### src/rtl/control_sequencer_if.sv
// control_sequencer_if
// Bundles the strobes between the hardwired control unit and the 32-bit datapath.
//   master (control unit): drives all strobes, run, illegal; samples opcode, mem_ready.
//   slave  (datapath)    : the mirror image.
interface control_sequencer_if;
    // Datapath -> control
    logic [4:0] opcode;
    logic       mem_ready;
    // Bus source selects
    logic       PCout, ZLowout, ZHighout, MDRout, HIout, LOout, Cout, InPortout;
    // Register load enables
    logic       MAR_enable, MDR_enable, IR_enable, Y_enable, PC_enable;
    logic       Z_low_enable, Z_high_enable, HI_enable, LO_enable;
    // PC increment and memory strobes
    logic       IncPC, Read, Write;
    // IR register-field selects
    logic       GRA, GRB, GRC, Rin, Rout, BAout;
    // ALU opcode and status
    logic [4:0] operation;
    logic       run;
    logic       illegal;

    modport master (
        input  opcode, mem_ready,
        output PCout, ZLowout, ZHighout, MDRout, HIout, LOout, Cout, InPortout,
        output MAR_enable, MDR_enable, IR_enable, Y_enable, PC_enable,
        output Z_low_enable, Z_high_enable, HI_enable, LO_enable,
        output IncPC, Read, Write,
        output GRA, GRB, GRC, Rin, Rout, BAout,
        output operation, run, illegal
    );

    modport slave (
        output opcode, mem_ready,
        input  PCout, ZLowout, ZHighout, MDRout, HIout, LOout, Cout, InPortout,
        input  MAR_enable, MDR_enable, IR_enable, Y_enable, PC_enable,
        input  Z_low_enable, Z_high_enable, HI_enable, LO_enable,
        input  IncPC, Read, Write,
        input  GRA, GRB, GRC, Rin, Rout, BAout,
        input  operation, run, illegal
    );
endinterface

### src/rtl/control_sequencer.sv
// control_sequencer
// Hardwired Moore-FSM control unit for the 32-bit bus CPU. Sequences fetch (T0-T2) and
// execute (T3-T7), stretching memory accesses until mem_ready.
//   clock : rising-edge clock
//   clear : asynchronous active-high reset, aborts any instruction immediately
//   bus   : control_sequencer_if master modport (all datapath strobes, opcode, mem_ready)
module control_sequencer #(
    parameter logic [4:0] ADD_OP = 5'b00011
) (
    input  logic                clock,
    input  logic                clear,
    control_sequencer_if.master bus
);

    typedef enum logic [3:0] {
        StReset, StT0, StT1, StT2, StT3, StT4, StT5, StT6, StT7, StHalt
    } state_e;

    localparam logic [4:0] OpLd   = 5'b00000;
    localparam logic [4:0] OpLdi  = 5'b00001;
    localparam logic [4:0] OpSt   = 5'b00010;
    localparam logic [4:0] OpAddi = 5'b01100;
    localparam logic [4:0] OpAndi = 5'b01101;
    localparam logic [4:0] OpMfhi = 5'b11000;
    localparam logic [4:0] OpMflo = 5'b11001;
    localparam logic [4:0] OpNop  = 5'b11010;
    localparam logic [4:0] OpHalt = 5'b11011;

    state_e     r_state;
    state_e     w_next;
    logic [4:0] r_op;   // opcode captured in T3; IR may not be trusted to hold it later
    logic [4:0] w_op;
    logic       w_zin;
    logic [4:0] w_imm_alu;

    function automatic logic is_alu(input logic [4:0] op);
        return (op >= 5'b00011) && (op <= 5'b01011);
    endfunction

    function automatic logic is_imm(input logic [4:0] op);
        return (op >= 5'b01100) && (op <= 5'b01110);
    endfunction

    function automatic logic is_muldiv(input logic [4:0] op);
        return (op == 5'b01111) || (op == 5'b10000);
    endfunction

    function automatic logic is_neg(input logic [4:0] op);
        return (op == 5'b10001) || (op == 5'b10010);
    endfunction

    // Opcode in effect: live during T3 (the dispatch cycle), latched copy afterwards.
    assign w_op = (r_state == StT3) ? bus.opcode : r_op;

    always_comb begin
        w_imm_alu = 5'b00110;
        if (w_op == OpAddi) begin
            w_imm_alu = 5'b00011;
        end else if (w_op == OpAndi) begin
            w_imm_alu = 5'b00101;
        end
    end

    // State register
    always_ff @(posedge clock or posedge clear) begin
        if (clear) begin
            r_state <= StReset;
            r_op    <= 5'b00000;
        end else begin
            r_state <= w_next;
            if (r_state == StT3) begin
                r_op <= bus.opcode;
            end
        end
    end

    // Next-state logic
    always_comb begin
        w_next = r_state;
        unique case (r_state)
            StReset: w_next = StT0;
            StT0:    w_next = StT1;
            StT1:    w_next = bus.mem_ready ? StT2 : StT1;
            StT2:    w_next = StT3;
            StT3: begin
                if (is_alu(w_op) || is_imm(w_op) || is_muldiv(w_op) || is_neg(w_op) ||
                    (w_op == OpLdi) || (w_op == OpLd) || (w_op == OpSt)) begin
                    w_next = StT4;
                end else if (w_op == OpHalt) begin
                    w_next = StHalt;
                end else begin
                    w_next = StT0;
                end
            end
            StT4:    w_next = is_neg(w_op) ? StT0 : StT5;
            StT5: begin
                if (is_muldiv(w_op) || (w_op == OpLd) || (w_op == OpSt)) begin
                    w_next = StT6;
                end else begin
                    w_next = StT0;
                end
            end
            StT6: begin
                if (w_op == OpLd) begin
                    w_next = bus.mem_ready ? StT7 : StT6;
                end else if (w_op == OpSt) begin
                    w_next = StT7;
                end else begin
                    w_next = StT0;
                end
            end
            StT7: begin
                if (w_op == OpSt) begin
                    w_next = bus.mem_ready ? StT0 : StT7;
                end else begin
                    w_next = StT0;
                end
            end
            StHalt:  w_next = StHalt;
            default: w_next = StReset;
        endcase
    end

    assign bus.Z_low_enable  = w_zin;
    assign bus.Z_high_enable = w_zin;

    // Output decode
    always_comb begin
        bus.PCout      = 1'b0;
        bus.ZLowout    = 1'b0;
        bus.ZHighout   = 1'b0;
        bus.MDRout     = 1'b0;
        bus.HIout      = 1'b0;
        bus.LOout      = 1'b0;
        bus.Cout       = 1'b0;
        bus.InPortout  = 1'b0;
        bus.MAR_enable = 1'b0;
        bus.MDR_enable = 1'b0;
        bus.IR_enable  = 1'b0;
        bus.Y_enable   = 1'b0;
        bus.PC_enable  = 1'b0;
        bus.HI_enable  = 1'b0;
        bus.LO_enable  = 1'b0;
        bus.IncPC      = 1'b0;
        bus.Read       = 1'b0;
        bus.Write      = 1'b0;
        bus.GRA        = 1'b0;
        bus.GRB        = 1'b0;
        bus.GRC        = 1'b0;
        bus.Rin        = 1'b0;
        bus.Rout       = 1'b0;
        bus.BAout      = 1'b0;
        bus.operation  = 5'b00000;
        bus.illegal    = 1'b0;
        w_zin          = 1'b0;
        bus.run        = (r_state != StReset) && (r_state != StHalt);
        unique case (r_state)
            StT0: begin
                bus.PCout      = 1'b1;
                bus.MAR_enable = 1'b1;
                bus.IncPC      = 1'b1;
            end
            StT1: begin
                bus.Read       = 1'b1;
                bus.MDR_enable = 1'b1;
            end
            StT2: begin
                bus.MDRout    = 1'b1;
                bus.IR_enable = 1'b1;
            end
            StT3: begin
                if (is_alu(w_op) || is_imm(w_op)) begin
                    bus.GRB      = 1'b1;
                    bus.Rout     = 1'b1;
                    bus.Y_enable = 1'b1;
                end else if (is_neg(w_op)) begin
                    bus.GRB       = 1'b1;
                    bus.Rout      = 1'b1;
                    bus.operation = w_op;
                    w_zin         = 1'b1;
                end else if (is_muldiv(w_op)) begin
                    bus.GRA      = 1'b1;
                    bus.Rout     = 1'b1;
                    bus.Y_enable = 1'b1;
                end else if ((w_op == OpLdi) || (w_op == OpLd) || (w_op == OpSt)) begin
                    bus.GRB      = 1'b1;
                    bus.BAout    = 1'b1;
                    bus.Y_enable = 1'b1;
                end else if ((w_op == OpMfhi) || (w_op == OpMflo)) begin
                    bus.HIout = (w_op == OpMfhi);
                    bus.LOout = (w_op == OpMflo);
                    bus.GRA   = 1'b1;
                    bus.Rin   = 1'b1;
                end else if ((w_op != OpNop) && (w_op != OpHalt)) begin
                    bus.illegal = 1'b1;
                end
            end
            StT4: begin
                if (is_alu(w_op)) begin
                    bus.GRC       = 1'b1;
                    bus.Rout      = 1'b1;
                    bus.operation = w_op;
                    w_zin         = 1'b1;
                end else if (is_imm(w_op)) begin
                    bus.Cout      = 1'b1;
                    bus.operation = w_imm_alu;
                    w_zin         = 1'b1;
                end else if (is_neg(w_op)) begin
                    bus.ZLowout = 1'b1;
                    bus.GRA     = 1'b1;
                    bus.Rin     = 1'b1;
                end else if (is_muldiv(w_op)) begin
                    bus.GRB       = 1'b1;
                    bus.Rout      = 1'b1;
                    bus.operation = w_op;
                    w_zin         = 1'b1;
                end else begin
                    // ldi / ld / st: effective address = base + C
                    bus.Cout      = 1'b1;
                    bus.operation = ADD_OP;
                    w_zin         = 1'b1;
                end
            end
            StT5: begin
                bus.ZLowout = 1'b1;
                if (is_muldiv(w_op)) begin
                    bus.LO_enable = 1'b1;
                end else if ((w_op == OpLd) || (w_op == OpSt)) begin
                    bus.MAR_enable = 1'b1;
                end else begin
                    bus.GRA = 1'b1;
                    bus.Rin = 1'b1;
                end
            end
            StT6: begin
                if (is_muldiv(w_op)) begin
                    bus.ZHighout  = 1'b1;
                    bus.HI_enable = 1'b1;
                end else if (w_op == OpLd) begin
                    bus.Read       = 1'b1;
                    bus.MDR_enable = 1'b1;
                end else begin
                    bus.GRA        = 1'b1;
                    bus.Rout       = 1'b1;
                    bus.MDR_enable = 1'b1;
                end
            end
            StT7: begin
                if (w_op == OpLd) begin
                    bus.MDRout = 1'b1;
                    bus.GRA    = 1'b1;
                    bus.Rin    = 1'b1;
                end else begin
                    bus.Write = 1'b1;
                end
            end
            default: ;
        endcase
    end

endmodule
### src/flat_wrapper.sv
// flat-port wrapper written by rule: the top's interface ports become plain ports
module control_sequencer_flat 
#(
    parameter logic [4:0] ADD_OP = 5'b00011
)
  (clock, clear, bus_opcode, bus_mem_ready, bus_PCout, bus_ZLowout, bus_ZHighout, bus_MDRout, bus_HIout, bus_LOout, bus_Cout, bus_InPortout, bus_MAR_enable, bus_MDR_enable, bus_IR_enable, bus_Y_enable, bus_PC_enable, bus_Z_low_enable, bus_Z_high_enable, bus_HI_enable, bus_LO_enable, bus_IncPC, bus_Read, bus_Write, bus_GRA, bus_GRB, bus_GRC, bus_Rin, bus_Rout, bus_BAout, bus_operation, bus_run, bus_illegal);
  control_sequencer_if bus_i ();
  input  logic clock;
  input  logic clear;
  input wire logic [$bits(bus_i.opcode)-1:0] bus_opcode;
  input wire logic [$bits(bus_i.mem_ready)-1:0] bus_mem_ready;
  output wire logic [$bits(bus_i.PCout)-1:0] bus_PCout;
  output wire logic [$bits(bus_i.ZLowout)-1:0] bus_ZLowout;
  output wire logic [$bits(bus_i.ZHighout)-1:0] bus_ZHighout;
  output wire logic [$bits(bus_i.MDRout)-1:0] bus_MDRout;
  output wire logic [$bits(bus_i.HIout)-1:0] bus_HIout;
  output wire logic [$bits(bus_i.LOout)-1:0] bus_LOout;
  output wire logic [$bits(bus_i.Cout)-1:0] bus_Cout;
  output wire logic [$bits(bus_i.InPortout)-1:0] bus_InPortout;
  output wire logic [$bits(bus_i.MAR_enable)-1:0] bus_MAR_enable;
  output wire logic [$bits(bus_i.MDR_enable)-1:0] bus_MDR_enable;
  output wire logic [$bits(bus_i.IR_enable)-1:0] bus_IR_enable;
  output wire logic [$bits(bus_i.Y_enable)-1:0] bus_Y_enable;
  output wire logic [$bits(bus_i.PC_enable)-1:0] bus_PC_enable;
  output wire logic [$bits(bus_i.Z_low_enable)-1:0] bus_Z_low_enable;
  output wire logic [$bits(bus_i.Z_high_enable)-1:0] bus_Z_high_enable;
  output wire logic [$bits(bus_i.HI_enable)-1:0] bus_HI_enable;
  output wire logic [$bits(bus_i.LO_enable)-1:0] bus_LO_enable;
  output wire logic [$bits(bus_i.IncPC)-1:0] bus_IncPC;
  output wire logic [$bits(bus_i.Read)-1:0] bus_Read;
  output wire logic [$bits(bus_i.Write)-1:0] bus_Write;
  output wire logic [$bits(bus_i.GRA)-1:0] bus_GRA;
  output wire logic [$bits(bus_i.GRB)-1:0] bus_GRB;
  output wire logic [$bits(bus_i.GRC)-1:0] bus_GRC;
  output wire logic [$bits(bus_i.Rin)-1:0] bus_Rin;
  output wire logic [$bits(bus_i.Rout)-1:0] bus_Rout;
  output wire logic [$bits(bus_i.BAout)-1:0] bus_BAout;
  output wire logic [$bits(bus_i.operation)-1:0] bus_operation;
  output wire logic [$bits(bus_i.run)-1:0] bus_run;
  output wire logic [$bits(bus_i.illegal)-1:0] bus_illegal;
  assign bus_i.opcode = bus_opcode;
  assign bus_i.mem_ready = bus_mem_ready;
  assign bus_PCout = bus_i.PCout;
  assign bus_ZLowout = bus_i.ZLowout;
  assign bus_ZHighout = bus_i.ZHighout;
  assign bus_MDRout = bus_i.MDRout;
  assign bus_HIout = bus_i.HIout;
  assign bus_LOout = bus_i.LOout;
  assign bus_Cout = bus_i.Cout;
  assign bus_InPortout = bus_i.InPortout;
  assign bus_MAR_enable = bus_i.MAR_enable;
  assign bus_MDR_enable = bus_i.MDR_enable;
  assign bus_IR_enable = bus_i.IR_enable;
  assign bus_Y_enable = bus_i.Y_enable;
  assign bus_PC_enable = bus_i.PC_enable;
  assign bus_Z_low_enable = bus_i.Z_low_enable;
  assign bus_Z_high_enable = bus_i.Z_high_enable;
  assign bus_HI_enable = bus_i.HI_enable;
  assign bus_LO_enable = bus_i.LO_enable;
  assign bus_IncPC = bus_i.IncPC;
  assign bus_Read = bus_i.Read;
  assign bus_Write = bus_i.Write;
  assign bus_GRA = bus_i.GRA;
  assign bus_GRB = bus_i.GRB;
  assign bus_GRC = bus_i.GRC;
  assign bus_Rin = bus_i.Rin;
  assign bus_Rout = bus_i.Rout;
  assign bus_BAout = bus_i.BAout;
  assign bus_operation = bus_i.operation;
  assign bus_run = bus_i.run;
  assign bus_illegal = bus_i.illegal;
  control_sequencer #(.ADD_OP(ADD_OP)) u_core (.clock(clock), .clear(clear), .bus(bus_i));
endmodule
### config.mk
export PLATFORM = asap7
export DESIGN_NAME = control_sequencer_flat
export DESIGN_NICKNAME = d
export VERILOG_FILES = /design/src/rtl/control_sequencer_if.sv /design/src/rtl/control_sequencer.sv /design/src/flat_wrapper.sv
export SDC_FILE = /design/constraint.sdc
export NUM_CORES = 1
export LEC_CHECK = 0
export BUFFER_PORTS_ARGS = -buffer_cell BUFx2_ASAP7_75t_R
export CAP_MARGIN = 20
export CORE_MARGIN = 1.5
export CORE_UTILIZATION = 50
export CORNER = BC
export CTS_BUF_LIST = BUFx4_ASAP7_75t_R BUFx8_ASAP7_75t_R
export DETAILED_ROUTE_END_ITERATION = 8
export PLACE_DENSITY = 0.76
export SYNTH_ARGS = -nofsm -noshare
export SYNTH_HDL_FRONTEND = slang
export SYNTH_SLANG_ARGS = --single-unit
### constraint.sdc
# times in ps, capacitances in fF
create_clock -name clock -period 340 [get_ports clock]
set_clock_uncertainty 10 [all_clocks]
set_input_delay 17 -clock clock [delete_from_list [all_inputs] [get_ports clock]]
set_output_delay 17 -clock clock [all_outputs]
set_load 0.5 [all_outputs]
# == Word-level counts from Yosys, hierarchy flattened ==
# Cells that the tools add are included.
# word_totals
inputBits,8
register_bits,9
word_cells,153
# op_classes
n_mux,103
n_eq_ne,23
order_cmp,4
reduce_logical,21
# ops
operator,count
2-to-1 mux 1 bit,73
2-to-1 mux 5 bit,8
case mux 4 bit (10 select lines),1
equality test 5 bit (second input constant),6
2-to-1 mux 4 bit,7
equality test 4 x 3 -> 1 bit (second input constant),4
equality test 5 x 4 -> 1 bit (second input constant),3
logical OR 1 bit,14
case mux 1 bit (2 select lines),7
less-or-equal comparator 5 x 4 -> 1 bit (second input constant),2
!= test 5 bit (second input constant),2
case mux 5 bit (2 select lines),1
equality test 4 x 2 -> 1 bit (second input constant),2
equality test 4 bit (second input constant),2
2-to-1 mux 3 bit,2
equality test 5 x 1 -> 1 bit (second input constant),1
equality test 5 x 2 -> 1 bit (second input constant),1
>= comparator 5 x 2 -> 1 bit (second input constant),1
>= comparator 5 x 4 -> 1 bit (second input constant),1
logical NOT 5 bit,1
case mux 1 bit (5 select lines),1
equality test 4 x 1 -> 1 bit (second input constant),1
logical AND 1 bit,4
logical NOT 4 bit,1
other kinds (5),5

# == Depth between registers and ports, before layout ==
# Gate-level depths: netlist (run 1).
# depth
depth_word,12
ltp_mapped,11
depth_no_buf,7

# == Worst setup path before layout (run 1) ==
# OpenSTA, ideal clock, no wires.
# synth_timing
path_type,flip-flop to output port
startpoint,register u_core.r_state[2]
endpoint,output bus_GRA
arrival_time_ps,232.5
setup_slack_ps,80.5
stages_incl_launch_ff,11
path_cell_list,DFFASRHQNx1 > INVx1 > AND3x1 > BUFx6f > OA21x2 > BUFx6f > INVx6 > AO32x1 > BUFx6f > OA211x2 > NAND3x1
# synth_between
elab_chain_cells,10
# synth_lines
element,line_no,text
start: declaration,control_sequencer.sv:29,state_e r_state;
start signal: assignment,control_sequencer.sv:67,r_state <= StReset;
start signal: assignment,control_sequencer.sv:70,r_state <= w_next;
equality test 4 x 3 -> 1 bit *,control_sequencer.sv:53,assign w_op = (r_state == StT3) ? bus.opcode : r_op;
2-to-1 mux 5 bit *,control_sequencer.sv:53,
net u_core.w_op[4],control_sequencer.sv:32,logic [4:0] w_op;
equality test 5 bit (tied with other cells),control_sequencer.sv:189,end else if ((w_op == OpMfhi) || (w_op == OpMflo)) begin
logical OR 1 bit (on tied branches),"control_sequencer.sv:189, control_sequencer.sv:185",
2-to-1 mux 1 bit or logical OR 1 bit (tied branches),"control_sequencer.sv:189, control_sequencer.sv:185",
2-to-1 mux 1 bit,control_sequencer.sv:185,end else if ((w_op == OpLdi) || (w_op == OpLd) || (w_op == OpSt)) begin
2-to-1 mux 1 bit,control_sequencer.sv:181,end else if (is_muldiv(w_op)) begin
2-to-1 mux 1 bit,control_sequencer.sv:176,end else if (is_neg(w_op)) begin
2-to-1 mux 1 bit,control_sequencer.sv:172,if (is_alu(w_op) || is_imm(w_op)) begin
case mux 1 bit (5 select lines) *,control_sequencer.sv:157,unique case (r_state)
end: declaration,flat_wrapper.sv:32,output wire logic [$bits(bus_i.GRA)-1:0] bus_GRA;
# Mark *: on every way through the listed nets, which the timed path passes. The rest lies on a longest branch.

# == Worst setup path after layout (run 1) ==
# layout_timing
startpoint,register u_core.r_state[3]
endpoint,output bus_GRA
# Same word-level chain as after synthesis.

==> qor.csv, run 1 <==
stage,metric,value,unit
routing,DR WL M4,81,µm
synthesis,"FF+latch count, synth",9,
final_layout,share of cells above drive strength 1,43.28,%
global_route,Total GRT Usage,7.809,%
routing,remaining antenna violation count,0,
synthesis,Area contributors post-synth,"DFFASRHQNx1 16%, AO21x1 8.7%, AND2x2 7.5%",
pwr,combinational power share,76.2,%
setup_path,critical path depth,8,
setup_path,CP Launch Type,register,
run_status,status,completed,
floorplanning,die area,90.25,µm²
global_route,grt ovf,0,
placed_design,PortBufs,38,
pwr,internal power,291.9,µW
global_route,first-pass GRT wire length,894,µm
timing,Tightest Pin Transition,59.94,ps
setup_path,CP peak stage delay,61,ps
setup_path,CP Max Fanout,10,
final_layout,nets,247,
placed_design,Final Wtd Congestion,0.5419,
floorplanning,Core Area,40.24,µm²
final_layout,filler cell count,239,
routing,Vias,2026,
timing,setup total negative slack,0,ps
synthesis,ys async rst share,100.0,%
synthesis,syn_area_per_cell,0.1067,µm²
routing,final WL,578,µm
synthesis,ys flop type,DFFASRHQNx1,
placed_design,HPWL after DPL,452.2,µm
synthesis,largest family of logic cells by synthesized area,simple AND/OR/NAND/NOR gates,
cts,H-tree depth,1,
global_route,pin count of the biggest net entering global routing,17,
timing,final setup fails,0,
floorplanning,initial core utilization,52.50,%
routing,M2 Wirelength,197,µm
floorplanning,num rows,23,
pwr,Flop pwr share,15.9,%
pwr,P_leak,16.13,nW
synthesis,unique cell type count in the Yosys netlist,36,
setup_path,CP Buf/Inv Count,2,
placed_design,placed cell area,24.23,µm²
pwr,Peak VDD IR,0.005488,V
global_route,vias in the first global route,1795,
synthesis,"Seq/Total Area, Yosys",16.15,%
cts,clk buf depth,2,
timing,"Slew Viols, Final",0,
pwr,P_sw,267.2,µW
final_layout,area grow syn2layout,18.22,%
cts,Skew-Pair Late Insertion Delay,36,ps
timing,RSZ-0062 raised after global routing,false,
setup_path,worst path arrival time,302,ps
routing,DRC Markers,0,
synthesis,Yosys warnings,1,
cts,TritonCTS Sinks,9,
synthesis,cell taking the most area after synthesis,DFFASRHQNx1,
setup_path,Worst R2R Setup Slack,66,ps
routing,drt first pass iters,5,
run,number of max-cap violations,0,
synthesis,simple-gate share of the synthesized area,36.09,%
routing,Avg WL per Cell,2.035,µm
cts,TritonCTS clock tree,built,
synthesis,Post-Syn Area,21.13,µm²
synthesis,complex-gate fraction of the synthesized area,30.23,%
synthesis,post-synth top area share,16.15,%
timing,Worst slew margin,81.27,%
final_layout,antenna cells,0,
cts,clk slew on worst S/H paths,12,ps
cts,clock root buffer,BUFx4,
synthesis,xor-xnor portion of the synthesized cell area,3.037,%
routing,routed wl M3,276,µm
timing,final hold vios,0,
setup_path,worst r2r dst,u_core.r_state[1],
setup_path,critical path required time,313,ps
setup_path,CP cell instances,AND2x4 > AND3x1 > OA21x2 > INVx6 > AO32x1 > OA211x2 > NAND3x1 > BUFx2,
routing,vias per cell,7.134,
setup_path,CP Capture Type,primary output,
setup_path,critical path class,reg2out,
synthesis,commonest cells in the netlist,"21 x AO21x1, 21 x INVx1, 18 x AND2x2, 16 x AND3x1, 12 x BUFx2",
floorplanning,Die Y,9.500,µm
floorplanning,die width,9.500,µm
cts,total CTS buffers,3,
timing,Final min period,328.8,ps
setup_path,Reg2Reg Launch Point,u_core.r_state[3],
setup_path,R2R cell count,7,
hold_path,hold crit path type,in2async,
timing,Tcrit/Tclk final,96.72,%
setup_path,crit-path leading delay family,compound AO/OA/AOI/OAI gates,
pwr,PwrDens,22390,mW/mm²
final_layout,post-route cell area,24.98,µm²
synthesis,adder-cell share of the synthesized area,0,%
routing,initial DRC count,45,
synthesis,Mapped Cells,198,
setup_path,Worst setup startpoint,u_core.r_state[3],
floorplanning,IO Pins,41,
setup_path,worst setup path endpoint,bus_GRA,
timing,Fmax achieved,3.041,GHz
pwr,clock share of power,7.9,%
pwr,switching part of the total,47.79,%
setup_path,CP max stage cell,DFFASRHQNx1,
==> final cells by class <==
class	instances	area (µm²)	share of cell area, %
Multi-Input combinational cell	143	14.67	58.73
Timing Repair Buffer	46	3.441	13.78
Sequential cell	9	3.412	13.66
Tap cell	46	1.341	5.371
Inverter	25	1.225	4.904
Tie cell	11	0.4811	1.926
Clock buffer	4	0.4082	1.635
==> worst min-delay path by stage <==
| stage | endpoint | slack (ps) | depth (start not counted) | start |
|---|---|---|---|---|
| global placement | u_core.r_op[2] | 20 | 2 | clear |
| floorplan | u_core.r_op[0] | 4 | 1 | clear |
| finish | u_core.r_op[4] | 7 | 4 | clear |
| detailed placement | u_core.r_op[2] | 21 | 2 | clear |
| CTS | u_core.r_op[2] | 7 | 4 | clear |
| global route | u_core.r_op[2] | 8 | 4 | clear |
==> worst min-delay path, stage by stage <==
cell	delay [ps]
BUFx2	10
BUFx2	12
BUFx2	12
INVx1	25
==> power groups by stage <==
stage / registers, mW / logic (mW) / clock network [mW]
5_1_grt: 0.0902 / 0.443 / 0.0465
3_3_place_gp: 0.0894 / 0.421 / 0
4_1_cts: 0.0888 / 0.422 / 0.0450
3_5_place_dp: 0.0897 / 0.420 / 0
6_report: 0.0888 / 0.426 / 0.0440
2_1_floorplan: 0.0819 / 0.371 / 0
==> flip-flops by register name, indices dropped and copies added (netlist names) <==
register and flops:
u_core.r_op 5, u_core.r_state 4
==> logic make-up after synthesis <==
kind of cell | Yosys count
compound gates | 57
simple gates | 82
other cells | 2
flops | 9
xor+xnor | 4
buf+inv | 44
==> through the flow <==
stage / setup WS, ps / util (%) / hold WS, ps / cells / power (mW)
3_5_place_dp: 47.34 / 60.22 / 20.62 / 276 / 0.5098
5_1_grt: 4.638 / 62.07 / 7.656 / 284 / 0.5793
6_report: 11.16 / 62.07 / 6.775 / 284 / 0.5591
2_1_floorplan: 80.48 / - / 4.137 / 207 / 0.4524
4_1_cts: 7.218 / 61.59 / 6.903 / 282 / 0.5562
3_3_place_gp: 50.13 / 60.22 / 19.69 / 276 / 0.5102
==> per-layer routing <==
metal | track usage, % | vias to the layer above | share of wire (%)
M7 | 0 | - | 0
M6 | 0 | 0 | 0
M5 | 1.986 | 0 | 4.0
M4 | 1.734 | 30 | 14
M3 | 16.14 | 216 | 48
M2 | 17.70 | 1017 | 34
M1 | - | 763 | -
==> layout by cell type, fill, tap and decap left out, drive strengths merged <==
cell,n
AND5,3
BUF,50
NOR2,8
OAI21,5
OA21,8
OA221,1
INV,25
OR2,4
AND2,19
AND3,16
NAND2,7
AO32,1
OA22,1
AND4,10
XOR2,2
DFFASRHQN,9
AO22,1
XNOR2,2
AO221,4
OA211,8
TIELO,2
AO21,22
OA31,2
TIEHI,9
NAND3,1
AOI21,4
OR4,6
OR3,8
==> repair_timing <==
item | 4_1_cts | 5_1_grt
setup buffers | 0 | 2
endpoints found under the setup margin | 0 | 3
hold buffers | 2 | 0
endpoints found under the hold margin | 9 | 0
gates resized for setup | 0 | 1
(Power assumes the default switching activity.)
==> run 2, diff against run 1 <==
--- a/config.mk
+++ b/config.mk
@@ -16,3 +16,4 @@
 export SYNTH_ARGS = -nofsm -noshare
 export SYNTH_HDL_FRONTEND = slang
 export SYNTH_SLANG_ARGS = --single-unit
+export TNS_END_PERCENT = 10
==> constraint.sdc (replaced) <==
# times in ps, capacitances in fF
create_clock -name clock -period 340 [get_ports clock]
set_clock_uncertainty 10 [all_clocks]
set_input_delay 34 -clock clock [delete_from_list [all_inputs] [get_ports clock]]
set_output_delay 34 -clock clock [all_outputs]
set_load 0.5 [all_outputs]
==> qor.csv, run 2 (same netlist as run 1, synthesis figures left out) <==
stage,metric,value,unit,change
floorplanning,num rows,23,,unchanged
setup_path,CP Launch Type,register,,
placed_design,Final Wtd Congestion,0.5624,,+3.8%
routing,remaining antenna violation count,0,,unchanged
global_route,grt ovf,0,,unchanged
timing,Final min period,329.7,ps,+0.8178 ps
setup_path,critical path required time,296,ps,-17 ps
timing,final hold vios,3,,+3
global_route,first-pass GRT wire length,857,µm,-4.1%
final_layout,area grow syn2layout,17.95,%,
final_layout,number of flip-flops in the largest register,5,,unchanged
run,number of max-cap violations,0,,unchanged
run_status,status,"complete, but fails checks",,
routing,Vias,2038,,+0.59%
setup_path,CP Capture Type,primary output,,
floorplanning,IO Pins,41,,unchanged
cts,TritonCTS Sinks,9,,unchanged
hold_path,hold crit path type,in2async,,
global_route,vias in the first global route,1771,,-1.3%
pwr,P_leak,16.14,nW,about the same
timing,setup total negative slack,0,ps,unchanged
routing,vias per cell,7.201,,+0.95%
final_layout,filler cell count,224,,-6.3%
pwr,Peak VDD IR,0.004777,V,-13%
final_layout,post-route cell area,24.92,µm²,-0.23%
cts,clk slew on worst S/H paths,11,ps,about the same
run_status,violated checks,hold timing,,
placed_design,placed cell area,24.23,µm²,unchanged
final_layout,Reg with most FFs,u_core.r_op,,
timing,final setup fails,0,,unchanged
floorplanning,die width,9.500,µm,unchanged
cts,total CTS buffers,3,,unchanged
final_layout,Largest regs,"u_core.r_op (5), u_core.r_state (4)",,
timing,Tcrit/Tclk final,96.96,%,+0.24 points
routing,Avg WL per Cell,1.996,µm,-1.9%
final_layout,"most common cell after layout, fill and taps aside",BUFx2,,
routing,drt first pass iters,4,,-1
routing,initial DRC count,24,,-47%
setup_path,CP Max Fanout,10,,unchanged
placed_design,HPWL after DPL,443.4,µm,-1.9%
setup_path,Worst R2R Setup Slack,81,ps,+15 ps
routing,DRC Markers,0,,unchanged
final_layout,share of cells above drive strength 1,43.04,%,-0.24 points
final_layout,antenna cells,0,,unchanged
final_layout,register area,3.412,µm²,unchanged
cts,TritonCTS clock tree,built,,
cts,clk buf depth,2,,unchanged
floorplanning,Core Area,40.24,µm²,unchanged
timing,Worst slew margin,82.04,%,+0.78 points
final_layout,Multi-input gate area,14.67,µm²,unchanged
final_layout,"commonest non-fill, non-tap cells in the layout","38 x BUFx2, 21 x INVx1, 21 x AO21x1",,
setup_path,worst path arrival time,286,ps,-16 ps
floorplanning,die area,90.25,µm²,unchanged
floorplanning,Die Y,9.500,µm,unchanged
cts,clock root buffer,BUFx4,,
cts,H-tree depth,1,,unchanged
global_route,pin count of the biggest net entering global routing,17,,unchanged
global_route,Total GRT Usage,7.552,%,-0.26 points
floorplanning,initial core utilization,52.50,%,unchanged
timing,Min Hold Slack,-0.4532,ps,-7.228 ps
final_layout,Util after Layout,61.92,%,-0.14 points
placed_design,PortBufs,38,,unchanged
routing,final WL,565,µm,-2.2%
setup_path,critical path class,reg2out,,
pwr,total power,559.9,µW,+0.15%
timing,RSZ-0062 raised after global routing,false,,
timing,Fmax achieved,3.033,GHz,-0.25%
timing,"Slew Viols, Final",0,,unchanged
cts,Skew-Pair Late Insertion Delay,35,ps,about the same
pwr,PwrDens,22470,mW/mm²,+0.38%
timing,Tightest Pin Transition,57.46,ps,-2.480 ps
final_layout,nets,246,,-0.40%
==> run 2: area by class of cell <==
class | count | share of cell area [%]
tie cells | 11 | 1.931
repair buffers | 45 | 13.58
multi-input cells | 143 | 58.86
clock buffers | 4 | 1.638
flip-flops and latches | 9 | 13.69
well taps | 46 | 5.383
inverters | 25 | 4.915
==> run 2: stage by stage <==
step | instances | setup WS (ps)
floorplan | 207 | 63.48
global placement | 276 | 34.11
detailed placement | 276 | 31.85
CTS | 282 | 6.602
global route | 283 | 3.934
finish | 283 | 10.35
==> run 2: metal layers <==
metal	wire, µm	global-route usage, %
M2	198	16.03
M3	271	15.44
M4	69	2.509
M5	26	2.553
M6	0	0
M7	0	0
==> run 2: final timing paths <==
| kind | cells after the start | to | start |
|---|---|---|---|
| setup / recovery | 9 | bus_GRA | u_core.r_state[3] |
| hold / removal | 2 | u_core.r_op[2] | clear |
| setup reg to reg | 8 | u_core.r_state[1] | u_core.r_state[3] |
| hold reg to reg | 2 | u_core.r_op[3] | u_core.r_op[3] |
| max in group asynchronous | 2 | u_core.r_state[3] | clear |
| min in group clock | 3 | u_core.r_state[3] | bus_mem_ready |
==> run 2: timing repair <==
item,in CTS,in global routing
setup buffers,2,1
setup endpoints to repair,3,1
hold buffers,0,0
endpoints found under the hold margin,0,0
cloned,0,0
gates resized for setup,1,0
==> run 2: worst max-delay path, stage by stage (launching register included) <==
cell	delay [ps]
DFFASRHQNx1	44
BUFx3	17
AND2x4	18
AND3x1	27
OA21x2	32
INVx6	10
AO32x1	38
OA211x2	31
NAND3x1	12
BUFx2	15
==> run 2: report_power, final <==
group / internal [mW] / switching, mW
registers: 0.0633 / 0.0236
clock network: 0.0279 / 0.0149
logic: 0.202 / 0.228
==> run 3, diff against run 2 <==
--- a/config.mk
+++ b/config.mk
@@ -5,6 +5,7 @@
 export SDC_FILE = /design/constraint.sdc
 export NUM_CORES = 1
 export LEC_CHECK = 0
+export ABC_AREA = 1
 export BUFFER_PORTS_ARGS = -buffer_cell BUFx2_ASAP7_75t_R
 export CAP_MARGIN = 20
 export CORE_MARGIN = 1.5
==> qor.csv, run 3 <==
stage,metric,value,unit,change
cts,TritonCTS clock tree,built,,
final_layout,Reg with most FFs,u_core.r_op,,
synthesis,unique cell type count in the Yosys netlist,28,,-22%
routing,remaining antenna violation count,0,,unchanged
timing,Tightest Pin Transition,56.12,ps,-1.341 ps
pwr,P_sw,429.0,µW,+61%
final_layout,area grow syn2layout,34.41,%,
placed_design,HPWL after DPL,404.3,µm,-8.8%
cts,clock root buffer,BUFx4,,
timing,setup total negative slack,0,ps,unchanged
setup_path,worst path arrival time,287,ps,+2 ps
setup_path,worst r2r dst,u_core.r_state[2],,
timing,final hold vios,0,,-3
floorplanning,initial core utilization,52.54,%,about the same
setup_path,CP Max Fanout,8,,-2
timing,"Slew Viols, Final",0,,unchanged
routing,DRC Markers,0,,unchanged
synthesis,ys flop type,DFFASRHQNx1,,
timing,Final min period,331.4,ps,+1.745 ps
global_route,grt ovf,0,,unchanged
routing,Vias,1842,,-9.6%
timing,Fmax achieved,3.018,GHz,-0.53%
pwr,combinational power share,83.8,%,+7.0 points
pwr,clock share of power,5.5,%,-2.1 points
floorplanning,die width,9.502,µm,about the same
synthesis,syn_area_per_cell,0.1101,µm²,+3.2%
run,number of max-cap violations,0,,unchanged
setup_path,critical path class,reg2out,,
final_layout,Non-Filler Instances,307,,+8.5%
synthesis,commonest cells in the netlist,"32 x INVx1, 25 x NAND2x1, 23 x NOR2x1, 18 x AOI21x1",,
hold_path,hold crit path type,in2async,,
routing,final WL,503,µm,-11%
final_layout,share of cells above drive strength 1,40.23,%,-2.8 points
synthesis,Area contributors post-synth,"DFFASRHQNx1 16%, NAND2x1 10%, AOI21x1 9.9%",,
pwr,Peak VDD IR,0.008289,V,+74%
synthesis,"Seq/Total Area, Yosys",16.14,%,about the same
synthesis,cell taking the most area after synthesis,DFFASRHQNx1,,
final_layout,Largest regs,"u_core.r_op (5), u_core.r_state (4)",,
setup_path,R2R cell count,10,,+2
final_layout,nets,270,,+9.8%
final_layout,"most common cell after layout, fill and taps aside",BUFx2,,
setup_path,CP Capture Type,primary output,,
timing,final setup fails,0,,unchanged
setup_path,Worst R2R Setup Slack,76,ps,-4 ps
floorplanning,IO Pins,41,,unchanged
synthesis,Yosys warnings,1,,unchanged
routing,initial DRC count,9,,-63%
run_status,status,completed,,
pwr,Flop pwr share,10.7,%,-4.8 points
pwr,total power,763.9,µW,+36%
synthesis,top-count cell post-synth,INVx1,,
cts,clk buf depth,2,,unchanged
setup_path,critical path required time,296,ps,about the same
timing,Worst slew margin,82.46,%,+0.42 points
routing,vias per cell,6.000,,-17%
floorplanning,Die Y,9.502,µm,about the same
synthesis,"FF+latch count, synth",9,,unchanged
setup_path,Reg2Reg Launch Point,u_core.r_state[0],,
timing,Tcrit/Tclk final,97.47,%,+0.51 points
routing,drt first pass iters,2,,-2
pwr,internal power,334.9,µW,+14%
pwr,P_leak,17.76,nW,+10%
cts,Skew-Pair Late Insertion Delay,35,ps,about the same
synthesis,Mapped Cells,192,,-3.0%
cts,total CTS buffers,3,,unchanged
setup_path,CP Launch Type,register,,
placed_design,Placed Cells,280,,+1.4%
synthesis,post-synth top area share,16.14,%,about the same
placed_design,PortBufs,38,,unchanged
floorplanning,Core Area,40.24,µm²,unchanged
synthesis,Post-Syn Area,21.14,µm²,about the same
global_route,Total GRT Usage,6.902,%,-0.65 points
global_route,pin count of the biggest net entering global routing,12,,-5
routing,Avg WL per Cell,1.638,µm,-18%
synthesis,ys async rst share,100.0,%,unchanged
global_route,first-pass GRT wire length,796,µm,-7.1%
cts,TritonCTS Sinks,9,,unchanged
final_layout,"commonest non-fill, non-tap cells in the layout","39 x BUFx2, 32 x INVx1, 23 x NAND2x1",,
cts,H-tree depth,1,,unchanged
pwr,switching part of the total,56.15,%,+8.6 points
floorplanning,num rows,23,,unchanged
cts,clk slew on worst S/H paths,11,ps,about the same
floorplanning,die area,90.29,µm²,about the same
global_route,vias in the first global route,1628,,-8.1%
final_layout,number of flip-flops in the largest register,5,,unchanged
final_layout,antenna cells,0,,unchanged
pwr,PwrDens,26880,mW/mm²,+20%
placed_design,Final Wtd Congestion,0.5226,,-7.1%
-- run 3: stage by stage --
step                      setup slack (ps)  hold WS (ps)  utilization (%)  instance area (µm²)
after floorplan                      47.30         21.14                -                21.53
after global placement               26.63         35.52            62.68                25.22
after detailed placement             23.75         36.38            62.68                25.22
after CTS                           0.3554         11.77            66.20                26.64
after global routing               -0.3417         13.58            70.62                28.42
final                                8.602         11.37            70.62                28.42
-- run 3: power by group through the flow --
stage          Combinational [mW]  Sequential, mW  Clock (mW)
5_1_grt                     0.667          0.0829      0.0435
3_5_place_dp                0.542          0.0880           0
2_1_floorplan               0.465          0.0857           0
6_report                    0.640          0.0816      0.0422
4_1_cts                     0.578          0.0828      0.0426
3_3_place_gp                0.541          0.0874           0
-- run 3: worst max-delay path, stage by stage, from the launching register on --
cell         delay [ps]
DFFASRHQNx1          48
NAND2x2              18
BUFx3                27
NOR3x1               22
NOR2x2               19
XOR2x2               27
NAND2x2              14
INVx3                10
NAND2x2              16
NOR2x1               12
AOI21x1              11
NAND2x1               7
BUFx2                13
-- run 3: layout make-up --
| type | instances | area [µm²] |
|---|---|---|
| multi-input combinational | 140 | 16.02 |
| fill | 241 | 11.82 |
| timing repair buffer | 63 | 5.176 |
| sequential | 9 | 3.412 |
| inverter | 34 | 1.575 |
| tap | 46 | 1.341 |
| tie | 11 | 0.4811 |
| clock buffer | 4 | 0.4082 |
-- run 3: cell families (layout without fill, tap and decap cells) --
logic type             count (synthesis)  in the layout  share of synthesized area, %
AND/OR/NAND/NOR                       99             99                         50.55
XOR/XNOR                               1              1                        0.7586
flip-flops                             9              9                         16.14
buffers and inverters                 41            101                         10.28
AO/OA/AOI/OAI                         40             40                         21.86
other                                  2             11                        0.4138
-- run 3: worst max path at each step --
stage	slack [ps]	from	to
final	9	u_core.r_state[0]	bus_operation[0]
after global routing	-0.3	u_core.r_state[0]	bus_operation[0]
after CTS	0.4	u_core.r_state[2]	bus_GRA
after detailed placement	24	u_core.r_state[3]	bus_GRA
after global placement	27	u_core.r_state[3]	bus_operation[1]
after floorplan	47	u_core.r_state[0]	bus_operation[1]
-- run 3: timing repair --
| item | in CTS | in global routing |
|---|---|---|
| hold endpoints to repair | 3 | 0 |
| hold buffers | 1 | 0 |
| gates resized for setup | 0 | 7 |
| gates cloned | 0 | 0 |
| pin swaps | 2 | 9 |
| setup endpoints to repair | 9 | 8 |
| setup buffers | 8 | 14 |
-- run 3: per-layer routing --
layer,GRT usage (%),routed length [µm],vias up
M1,-,-,732
M2,15.19,185,987
M3,14.00,258,91
M4,1.232,35,32
M5,2.979,24,0
M6,0,0,0
M7,0,0,-
